--- src/rtl/param_dm_cache_if.sv ---
// Bus bundle between the pipeline port, the cache and the RAM path.
// The cache connects through the slave modport; the pipeline/RAM side uses master.
interface param_dm_cache_if #(
  parameter int AW = 8,
  parameter int DW = 32
);
  // cpu_req is sampled only while the cache is idle and completes with a one-cycle
  // cpu_ready pulse; mem_req and its we/addr/wdata are held stable until the edge
  // that samples mem_ack, and mem_ack is ignored while mem_req is low.
  logic          cpu_req;
  logic          cpu_we;
  logic [AW-1:0] cpu_addr;
  logic [DW-1:0] cpu_wdata;
  logic [DW-1:0] cpu_rdata;
  logic          cpu_ready;
  logic          mem_req;
  logic          mem_we;
  logic [AW-1:0] mem_addr;
  logic [DW-1:0] mem_wdata;
  logic [DW-1:0] mem_rdata;
  logic          mem_ack;

  modport master (
    output cpu_req, cpu_we, cpu_addr, cpu_wdata, mem_rdata, mem_ack,
    input  cpu_rdata, cpu_ready, mem_req, mem_we, mem_addr, mem_wdata
  );

  modport slave (
    input  cpu_req, cpu_we, cpu_addr, cpu_wdata, mem_rdata, mem_ack,
    output cpu_rdata, cpu_ready, mem_req, mem_we, mem_addr, mem_wdata
  );
endinterface

--- src/rtl/param_dm_cache.sv ---
// Direct-mapped, write-through, no-write-allocate cache with one-word lines,
// flush, busy flag and saturating hit/miss counters.
module param_dm_cache #(
  parameter int AW    = 8,
  parameter int DW    = 32,
  parameter int LINES = 16,
  parameter int CW    = 16
) (
  input  logic                clk,
  input  logic                rst,
  input  logic                flush,
  param_dm_cache_if.slave     bus,
  output logic                busy,
  output logic [CW-1:0]       hit_cnt,
  output logic [CW-1:0]       miss_cnt,
  output logic [1:0]          dbg_state
);
  localparam int IW = $clog2(LINES);
  localparam int TW = AW - IW;

  typedef enum logic [1:0] {
    S_IDLE    = 2'd0,
    S_LOOKUP  = 2'd1,
    S_MISS_RD = 2'd2,
    S_WR_THRU = 2'd3
  } state_t;

  state_t          state_q, state_d;
  logic [LINES-1:0] valid_q, valid_d;
  logic [TW-1:0]   tag_q  [LINES];
  logic [TW-1:0]   tag_d  [LINES];
  logic [DW-1:0]   data_q [LINES];
  logic [DW-1:0]   data_d [LINES];
  logic            we_q, we_d;
  logic [AW-1:0]   addr_q, addr_d;
  logic [DW-1:0]   wdata_q, wdata_d;
  logic            flush_pend_q, flush_pend_d;
  logic [CW-1:0]   hit_cnt_q, hit_cnt_d;
  logic [CW-1:0]   miss_cnt_q, miss_cnt_d;

  logic [IW-1:0]   idx;
  logic [TW-1:0]   tag;
  logic            hit;

  assign idx = addr_q[IW-1:0];
  assign tag = addr_q[AW-1:IW];
  assign hit = valid_q[idx] && (tag_q[idx] == tag);

  function automatic logic [CW-1:0] sat_inc(input logic [CW-1:0] v);
    return (v == {CW{1'b1}}) ? v : v + {{(CW-1){1'b0}}, 1'b1};
  endfunction

  // State register and all datapath flops.
  always_ff @(posedge clk) begin
    if (!rst) begin
      state_q      <= S_IDLE;
      valid_q      <= '0;
      we_q         <= 1'b0;
      addr_q       <= '0;
      wdata_q      <= '0;
      flush_pend_q <= 1'b0;
      hit_cnt_q    <= '0;
      miss_cnt_q   <= '0;
      for (int i = 0; i < LINES; i++) begin
        tag_q[i]  <= '0;
        data_q[i] <= '0;
      end
    end else begin
      state_q      <= state_d;
      valid_q      <= valid_d;
      we_q         <= we_d;
      addr_q       <= addr_d;
      wdata_q      <= wdata_d;
      flush_pend_q <= flush_pend_d;
      hit_cnt_q    <= hit_cnt_d;
      miss_cnt_q   <= miss_cnt_d;
      tag_q        <= tag_d;
      data_q       <= data_d;
    end
  end

  // Next-state and array/counter updates.
  always_comb begin
    state_d      = state_q;
    valid_d      = valid_q;
    tag_d        = tag_q;
    data_d       = data_q;
    we_d         = we_q;
    addr_d       = addr_q;
    wdata_d      = wdata_q;
    flush_pend_d = flush_pend_q;
    hit_cnt_d    = hit_cnt_q;
    miss_cnt_d   = miss_cnt_q;
    case (state_q)
      S_IDLE: begin
        // A live or deferred flush wins over a new request for this cycle.
        if (flush || flush_pend_q) begin
          valid_d      = '0;
          flush_pend_d = 1'b0;
        end else if (bus.cpu_req) begin
          we_d    = bus.cpu_we;
          addr_d  = bus.cpu_addr;
          wdata_d = bus.cpu_wdata;
          state_d = S_LOOKUP;
        end
      end
      S_LOOKUP: begin
        if (hit) hit_cnt_d  = sat_inc(hit_cnt_q);
        else     miss_cnt_d = sat_inc(miss_cnt_q);
        if (we_q) begin
          if (hit) data_d[idx] = wdata_q;
          state_d = S_WR_THRU;
        end else begin
          state_d = hit ? S_IDLE : S_MISS_RD;
        end
      end
      S_MISS_RD: begin
        if (bus.mem_ack) begin
          data_d[idx]  = bus.mem_rdata;
          tag_d[idx]   = tag;
          valid_d[idx] = 1'b1;
          state_d      = S_IDLE;
        end
      end
      S_WR_THRU: begin
        if (bus.mem_ack) state_d = S_IDLE;
      end
      default: state_d = S_IDLE;
    endcase
    if (state_q != S_IDLE && flush) flush_pend_d = 1'b1;
  end

  // Outputs; cpu_ready is masked while reset is asserted so an abort never completes.
  always_comb begin
    busy          = (state_q != S_IDLE);
    bus.mem_req   = 1'b0;
    bus.mem_we    = 1'b0;
    bus.mem_addr  = '0;
    bus.mem_wdata = '0;
    bus.cpu_ready = 1'b0;
    bus.cpu_rdata = '0;
    case (state_q)
      S_LOOKUP: begin
        if (!we_q && hit) begin
          bus.cpu_ready = 1'b1;
          bus.cpu_rdata = data_q[idx];
        end
      end
      S_MISS_RD: begin
        bus.mem_req  = 1'b1;
        bus.mem_addr = addr_q;
        if (bus.mem_ack) begin
          bus.cpu_ready = 1'b1;
          bus.cpu_rdata = bus.mem_rdata;
        end
      end
      S_WR_THRU: begin
        bus.mem_req   = 1'b1;
        bus.mem_we    = 1'b1;
        bus.mem_addr  = addr_q;
        bus.mem_wdata = wdata_q;
        if (bus.mem_ack) bus.cpu_ready = 1'b1;
      end
      default: ;
    endcase
    if (!rst) begin
      bus.cpu_ready = 1'b0;
      bus.cpu_rdata = '0;
    end
  end

  assign hit_cnt   = hit_cnt_q;
  assign miss_cnt  = miss_cnt_q;
  assign dbg_state = state_q;
endmodule
--- src/flat_wrapper.sv ---
// flat-port wrapper written by rule: the top's interface ports become plain ports
module param_dm_cache_flat 
#(
  parameter int AW    = 8,
  parameter int DW    = 32,
  parameter int LINES = 16,
  parameter int CW    = 16
)
  (clk, rst, flush, busy, hit_cnt, miss_cnt, dbg_state, bus_cpu_req, bus_cpu_we, bus_cpu_addr, bus_cpu_wdata, bus_mem_rdata, bus_mem_ack, bus_cpu_rdata, bus_cpu_ready, bus_mem_req, bus_mem_we, bus_mem_addr, bus_mem_wdata);
  param_dm_cache_if #(.AW(AW), .DW(DW)) bus_i ();
  input  logic clk;
  input  logic rst;
  input  logic flush;
  output logic busy;
  output logic [CW-1:0] hit_cnt;
  output logic [CW-1:0] miss_cnt;
  output logic [1:0] dbg_state;
  input wire logic [$bits(bus_i.cpu_req)-1:0] bus_cpu_req;
  input wire logic [$bits(bus_i.cpu_we)-1:0] bus_cpu_we;
  input wire logic [$bits(bus_i.cpu_addr)-1:0] bus_cpu_addr;
  input wire logic [$bits(bus_i.cpu_wdata)-1:0] bus_cpu_wdata;
  input wire logic [$bits(bus_i.mem_rdata)-1:0] bus_mem_rdata;
  input wire logic [$bits(bus_i.mem_ack)-1:0] bus_mem_ack;
  output wire logic [$bits(bus_i.cpu_rdata)-1:0] bus_cpu_rdata;
  output wire logic [$bits(bus_i.cpu_ready)-1:0] bus_cpu_ready;
  output wire logic [$bits(bus_i.mem_req)-1:0] bus_mem_req;
  output wire logic [$bits(bus_i.mem_we)-1:0] bus_mem_we;
  output wire logic [$bits(bus_i.mem_addr)-1:0] bus_mem_addr;
  output wire logic [$bits(bus_i.mem_wdata)-1:0] bus_mem_wdata;
  assign bus_i.cpu_req = bus_cpu_req;
  assign bus_i.cpu_we = bus_cpu_we;
  assign bus_i.cpu_addr = bus_cpu_addr;
  assign bus_i.cpu_wdata = bus_cpu_wdata;
  assign bus_i.mem_rdata = bus_mem_rdata;
  assign bus_i.mem_ack = bus_mem_ack;
  assign bus_cpu_rdata = bus_i.cpu_rdata;
  assign bus_cpu_ready = bus_i.cpu_ready;
  assign bus_mem_req = bus_i.mem_req;
  assign bus_mem_we = bus_i.mem_we;
  assign bus_mem_addr = bus_i.mem_addr;
  assign bus_mem_wdata = bus_i.mem_wdata;
  param_dm_cache #(.AW(AW), .DW(DW), .LINES(LINES), .CW(CW)) u_core (.clk(clk), .rst(rst), .flush(flush), .bus(bus_i), .busy(busy), .hit_cnt(hit_cnt), .miss_cnt(miss_cnt), .dbg_state(dbg_state));
endmodule
--- config.mk ---
export PLATFORM = asap7
export DESIGN_NAME = param_dm_cache_flat
export DESIGN_NICKNAME = d
export VERILOG_FILES = /design/src/rtl/param_dm_cache_if.sv /design/src/rtl/param_dm_cache.sv /design/src/flat_wrapper.sv
export SDC_FILE = /design/constraint.sdc
export NUM_CORES = 1
export LEC_CHECK = 0
export CAP_MARGIN = 20
export CORE_MARGIN = 1
export CORE_UTILIZATION = 55
export CORNER = BC
export CTS_CLUSTER_DIAMETER = 10
export DETAILED_ROUTE_END_ITERATION = 8
export DONT_BUFFER_PORTS = 1
export PLACE_DENSITY = 0.73
export SETUP_SLACK_MARGIN = 2.0
export SYNTH_ARGS = -nofsm -noshare
export SYNTH_HDL_FRONTEND = slang
export SYNTH_SLANG_ARGS = --single-unit
--- constraint.sdc ---
# times in ps, capacitances in fF
create_clock -name clk -period 365 [get_ports clk]
set_clock_uncertainty 15 [all_clocks]
set_input_delay 36.5 -clock clk [delete_from_list [all_inputs] [get_ports clk]]
set_output_delay 36.5 -clock clk [all_outputs]
set_load 3 [all_outputs]
==> summary.md, run 1 <==
| Metric | Value |
|---|---|
| Status | finished with violations |
| Failing checks | negative setup slack |
| Final instance area | 559 sq um |
| Max_slew headroom | 3.30% |
| Total number of yosys warnings | 1 |
| ANT cells | 0 |
| Clock Latency Late Sink | 75 ps |
| Mapped Nets | 4165 |
| Drt pass-1 iters | 4 |
| Cell chain of the critical path | INVx5, BUFx3, BUFx5, OA211x2, OR3x1, AND3x1, AO21x1, AO32x1, AND2x4 |
| Placed cells | 4205 |
| Count leader, synth | DFFHQNx1 |
| Slowest stage cell, crit path | OA211x2 |
| Final worst slack | -79.9 ps |
| Starting density of the core | between 50 and 60% |
| Routed WL per cell | 2.98 microns |
| Post-synth top area cell | DFFHQNx1 |
| Buf/Inv on CP | 3 |
| Synth-to-layout area growth | 10.7% |
| Fin crit share | 122% |
| CP arrival | 393 ps |
| Flop and latch count out of synthesis | 668 |
| Peak per-stage delay on the critical path | 64 ps |
| Max IR drop VDD | 5.44 mV |
| Mapped Cells | 4087 |
| Ys async rst share | 0% |
| Remaining routing DRC violations | 0 |
| Clk slew on worst S/H paths | 18 ps |
| Slew Limit Fails | 0 |
| DP Wirelength | about 8.4 mm |
| # setup viols final | 576 |
| Vias per cell | 8.63 |
| Die Y | ~32 microns |
| Gpl congestion | 0.590 |
| Post-route minimum period | 445 ps |
| Largest net degree at the start of global routing | roughly 170 |
| Startpoint class of the critical path | flip-flop |
| WL final | 13.7 mm |
| Synth top area share | 38.6% |
| Number of different library cells in the post-synthesis netlist | 30 |
| CP max FO | roughly 70 |
| Sequential-to-total area share from yosys stat | 38.6% |
| Unrepaired setup endpoints after global routing | true |
| Root Buffer | BUFx8 |
| Core Rows | 111 |
| Core area | 906 sq um |
| Hold Crit Class | in -> reg |
| Setup CP Type | reg -> out |
| Non-Filler Instances | 4591 |
| Largest cells by area after synthesis | DFFHQNx1 39%, OAI21x1 12%, OR3x1 9.7% |
| Post-Syn Area per Cell | 0.124 sq um |
| CP top delay family | compound AO/OA/AOI/OAI gates |
| CTS Buffer Depth | 3 |
| Top_reg_cell synth | DFFHQNx1 |
| TritonCTS clock tree | built |
| Max-Cap Viols | 0 |
| Share of cells above drive strength 1 | 30.8% |
| Vias | 39634 |
| Clock buffer count from CTS | 37 |
| Port Buffers | 0 |
| Hold Vio Cnt, Final | 0 |
| Routed Antenna Nets | 0 |
| Synth top cells by count | 668 x DFFHQNx1, 560 x OR3x1, 531 x OAI21x1 |
| Vias in the first global route | 33404 |
| Die width | 32.3 microns |
| F_max | between 2 and 2.5 GHz |
| Nets@finish | 4365 |
| Tightest Pin Transition | 309 ps |
| Crit. End Element | output port |
| DRT iter0 DRCs | 1043 |
| Power density over the cells | 10600 mW/mm^2 |
| Overall routing resource usage | 15.0% |
| # H-tree levels | 2 |
| I/O pins | 188 |
| Placed Area | around 510 sq um |
| Post-Syn Area | 505 sq um |
| Global-route wire length before repair | 19.8 mm |
| Grt ovf | 0 |
| Die Footprint | 0.00104 sq mm |
| Clk sink count | 668 |
| Worst EP required | 314 ps |
| Static leakage | 403 nW |
placed cells by master (no fill, tap or decap), types with 31 or more instances in the layout:
| cell | n |
|---|---|
| BUFx16f | 38 |
| AND3x1 | 74 |
| AOI21x1 | 31 |
| NAND2x1 | 401 |
| OR2x2 | 39 |
| INVx1 | 387 |
| BUFx3 | 177 |
| AO32x1 | 32 |
| NOR2x1 | 74 |
| OAI21x1 | 531 |
| OA211x2 | 417 |
| BUFx2 | 265 |
| DFFHQNx1 | 665 |
| AO21x1 | 187 |
| OR3x1 | 560 |
| AND2x2 | 66 |
| BUFx6f | 124 |
| AO21x2 | 49 |
| OA21x2 | 49 |
power by group:
group          switching, mW  leakage (nW)  internal, mW
clock network           1.02          15.7          1.20
registers             0.0218           110          2.78
logic                  0.510           277         0.403
worst min-delay path: cells and delay by family:
kind,cells,cell delay (ps)
compound gates,2,30
buf+inv,1,29
simple gates,1,6
sequential cells by signal, indices dropped and copies added (netlist names):
name,count
u_core.dbg_state,2
u_core.hit_cnt,16
u_core.flush_pend_q,1
u_core.data_q,512
u_core.miss_cnt,16
u_core.valid_q,16
u_core.wdata_q,32
u_core.we_q,1
u_core.tag_q,64
u_core.addr_q,8
routing by layer:
layer | vias up | share of wire, % | GRT usage [%] | wire length (microns)
M1 | 14359 | - | - | -
M2 | 21686 | 34 | 36.2 | 4640
M3 | 3412 | 48 | 30.2 | 6540
M4 | 173 | 17 | 5.04 | 2300
M5 | 4 | 1.4 | 1.45 | 190
M6 | 0 | 0 | 0 | 0
M7 | - | 0 | 0 | 0
stage by stage:
step                      power (mW)  utilization [%]  setup WS (ps)  setup TNS, ps  hold WS [ps]
after floorplan                 3.54                -           21.1              0          20.3
after global placement          3.64             56.3          -6.15          -63.3          21.0
after detailed placement        3.64             56.3          -7.11           -122          21.5
after CTS                       5.88             61.1          -72.1          -6378         0.124
after global routing            6.02             61.7          -89.5         -18022          1.87
final                           5.93             61.7          -79.9         -13205          2.69
timing repair:
item,4_1_cts,5_1_grt
endpoints found under the setup margin,409,578
hold endpoints to repair,388,0
cloned,22,8
hold buffers,256,0
setup buffers,24,10
pin swaps,111,37
worst paths after layout:
kind	end	slack [ps]	depth (start not counted)	startpoint
hold reg to reg	u_core.valid_q[3]	21	1	u_core.valid_q[3]
hold / removal	u_core.data_q[468]	3	4	bus_mem_rdata[20]
setup / recovery	bus_cpu_rdata[7]	-80	9	u_core.addr_q[0]
setup reg to reg	u_core.data_q[91]	-40	18	u_core.addr_q[0]
layout make-up:
type                            instances  area (sq um)
Clock buffer                           59          15.5
Tap cell                              278          8.11
Sequential cell                       668           195
Inverter                              391          17.2
Clock inverter                          6         0.773
Timing Repair Buffer                  602          62.1
Fill cell                            4433           347
Multi-Input combinational cell       2587           261
logic make-up (layout without fill, tap and decap cells):
| family | after synthesis | count (layout) | synth area share [%] |
|---|---|---|---|
| AO/OA/AOI/OAI | 1304 | 1304 | 28.8 |
| AND/OR/NAND/NOR | 1282 | 1282 | 22.4 |
| buffers and inverters | 832 | 1058 | 10.2 |
| flip-flops | 668 | 668 | 38.6 |
| XOR/XNOR | 1 | 1 | 0.0317 |
(Power assumes the default switching activity.)
==> inputs of run 2 (changes only) <==
--- a/config.mk
+++ b/config.mk
@@ -6,13 +6,13 @@
 export NUM_CORES = 1
 export LEC_CHECK = 0
 export CAP_MARGIN = 20
-export CORE_MARGIN = 1
 export CORE_UTILIZATION = 55
 export CORNER = BC
 export CTS_CLUSTER_DIAMETER = 10
 export DETAILED_ROUTE_END_ITERATION = 8
 export DONT_BUFFER_PORTS = 1
 export PLACE_DENSITY = 0.73
+export RECOVER_POWER = 25
 export SETUP_SLACK_MARGIN = 2.0
 export SYNTH_ARGS = -nofsm -noshare
 export SYNTH_HDL_FRONTEND = slang
==> run 2 against run 1 <==
The flow finishes with violations (max-slew violations, negative setup slack). Routed wire length barely moved. Hold slack got worse by 0.35 ps. Non-clock buffer count did not move. Clock power barely moved. Global-route usage did not move. Combinational power barely moved. First-iteration DRC count fell by 0.38%.
==> summary.md, run 2 (synthesis gave the netlist of run 1 again) <==
| Metric | Value |
|---|---|
| Status | finished with violations (unchanged) |
| Failing checks | max-slew violations, negative setup slack (was negative setup slack) |
| Final instance area | 559 sq um (about the same) |
| # setup viols final | 576 (unchanged) |
| Power density over the cells | 10600 mW/mm^2 (about the same) |
| Routed WL per cell | 2.98 microns (about the same) |
| Root Buffer | BUFx8 (unchanged) |
| Max-Cap Viols | 0 (unchanged) |
| Vias | 39600 (was 39634) |
| Core Rows | 111 (unchanged) |
| Die Footprint | 0.00104 sq mm (unchanged) |
| Gpl congestion | 0.590 (unchanged) |
| Buf/Inv on CP | 3 (unchanged) |
| DRT iter0 DRCs | 1039 (was 1043) |
| Max IR drop VDD | 5.44 mV (about the same) |
| Clock buffer count from CTS | 37 (unchanged) |
| F_max | 2.25 GHz (about the same) |
| Share of cells above drive strength 1 | 30.8% (about the same) |
| Crit. End Element | output port (unchanged) |
| CP top delay family | compound AO/OA/AOI/OAI gates (unchanged) |
| Cell chain of the critical path | INVx5, BUFx3, BUFx5, OA211x2, OR3x1, AND3x1, AO21x1, AO32x1, AND2x4 (unchanged) |
| # fillers | 4439 (was 4433) |
| Placed Area | 510 sq um (unchanged) |
| Final Power | 5.93 mW (about the same) |
| Post-route minimum period | 445 ps (about the same) |
| Global-route wire length before repair | 19.8 mm (unchanged) |
| Overall routing resource usage | 15.0% (unchanged) |
| Hold Crit Class | in -> reg (unchanged) |
| Peak per-stage delay on the critical path | 64 ps (about the same) |
| Slew Limit Fails | 11 (was 0) |
| Routed Antenna Nets | 0 (unchanged) |
| Tightest Pin Transition | 326 ps (was 309 ps) |
| Starting density of the core | 55.7% (unchanged) |
| Largest net degree at the start of global routing | 165 (unchanged) |
| Grt ovf | 0 (unchanged) |
| Port Buffers | 0 (unchanged) |
| Most frequent cells in the layout | 665 x DFFHQNx1, 560 x OR3x1, 531 x OAI21x1 (unchanged) |
| WL final | 13.7 mm (about the same) |
| # H-tree levels | 2 (unchanged) |
| Largest register by flop count | u_core.data_q (unchanged) |
| Unrepaired setup endpoints after global routing | true (unchanged) |
| DP Wirelength | 8.42 mm (unchanged) |
| Max_slew headroom | -1.97% (was 3.30%) |
| Clk slew on worst S/H paths | 18 ps (about the same) |
| Clk sink count | 668 (unchanged) |
| Fin crit share | 122% (about the same) |
| Synth-to-layout area growth | 10.7% (about the same) |
| TritonCTS clock tree | built (unchanged) |
| ANT cells | 0 (unchanged) |
| Vias per cell | 8.63 (about the same) |
| Die width | 32.3 microns (unchanged) |
| Hold Vio Cnt, Final | 0 (unchanged) |
| Setup CP Type | reg -> out (unchanged) |
| Commonest non-fill, non-tap cell in the layout | DFFHQNx1 (unchanged) |
| I/O pins | 188 (unchanged) |
| Drt pass-1 iters | 5 (was 4) |
| CP arrival | 394 ps (was 393 ps) |
| Clock Latency Late Sink | 75 ps (about the same) |
| Biggest registers after layout | u_core.data_q x512, u_core.tag_q x64, u_core.wdata_q x32 (unchanged) |
| Slowest stage cell, crit path | OA211x2 (unchanged) |
| CP max FO | 69 (unchanged) |
| Non-Filler Instances | 4591 (unchanged) |
| Worst EP required | 314 ps (about the same) |
| Vias in the first global route | 33404 (unchanged) |
| Placed cells | 4205 (unchanged) |
| Final worst slack | -80.2 ps (was -79.9 ps) |
| Core area | 906 sq um (unchanged) |
| Static leakage | 403 nW (about the same) |
| CTS Buffer Depth | 3 (unchanged) |
| Die Y | 32.3 microns (unchanged) |
| Startpoint class of the critical path | flip-flop (unchanged) |
| Max reg flops | 512 (unchanged) |
| Nets@finish | 4365 (unchanged) |
| Remaining routing DRC violations | 0 (unchanged) |
==> run 2: changes by cell type in the layout (fill, tap and decap cells not counted) <==
cell,delta
BUFx2,+6
OR4x2,-1
BUFx3,-6
OR4x1,+1
==> run 2: power breakdown <==
group | internal (mW) | switching (mW)
clock | 1.20 | 1.02
sequential | 2.78 | 0.0218
combinational | 0.403 | 0.510
==> run 2: worst min-delay path, stage by stage <==
cell and delay, ps:
NAND2x1 6, AO21x1 21, BUFx3 29, OAI21x1 9
==> run 2: area by class of cell <==
class	instances	area, sq um	share of cell area (%)
Clock buffer	59	15.5	2.77
Inverter	391	17.2	3.08
Clock inverter	6	0.773	0.138
Multi-Input combinational cell	2587	261	46.6
Tap cell	278	8.11	1.45
Sequential cell	668	195	34.8
Timing Repair Buffer	602	62.0	11.1
==> run 2: what timing repair did <==
| item | CTS | global route |
|---|---|---|
| hold buffers | 256 | 0 |
| hold endpoints to repair | 388 | 0 |
| endpoints found under the setup margin | 409 | 578 |
| pin swaps | 111 | 37 |
| setup buffers | 24 | 10 |
| gates cloned | 22 | 8 |
==> run 2: worst paths after layout <==
path              cells after the start              start  slack, ps                 end
setup reg to reg                     18   u_core.addr_q[0]        -40   u_core.data_q[91]
hold reg to reg                       1  u_core.valid_q[3]         21   u_core.valid_q[3]
hold / removal                        4  bus_mem_rdata[20]          2  u_core.data_q[468]
setup / recovery                      9   u_core.addr_q[0]        -80    bus_cpu_rdata[7]
==> run 2: per-stage QoR <==
step                utilization (%)  setup TNS, ps  hold WS, ps  setup slack, ps
finish                         61.7         -13236         2.33            -80.2
global route                   61.7         -18022         1.87            -89.5
CTS                            61.1          -6378        0.124            -72.1
detailed placement             56.3           -122         21.5            -7.11
global placement               56.3          -63.3         21.0            -6.15
floorplan                         -              0         20.3             21.1
==> run 2: metal layers <==
metal	track usage (%)	share of wire [%]	vias up	wire length, microns
M1	-	-	14359	-
M3	30.2	48	3406	6540
M2	36.2	34	21652	4630
M5	1.45	1.4	4	192
M4	5.04	17	179	2310
M7	0	0	-	0
M6	0	0.088	0	12
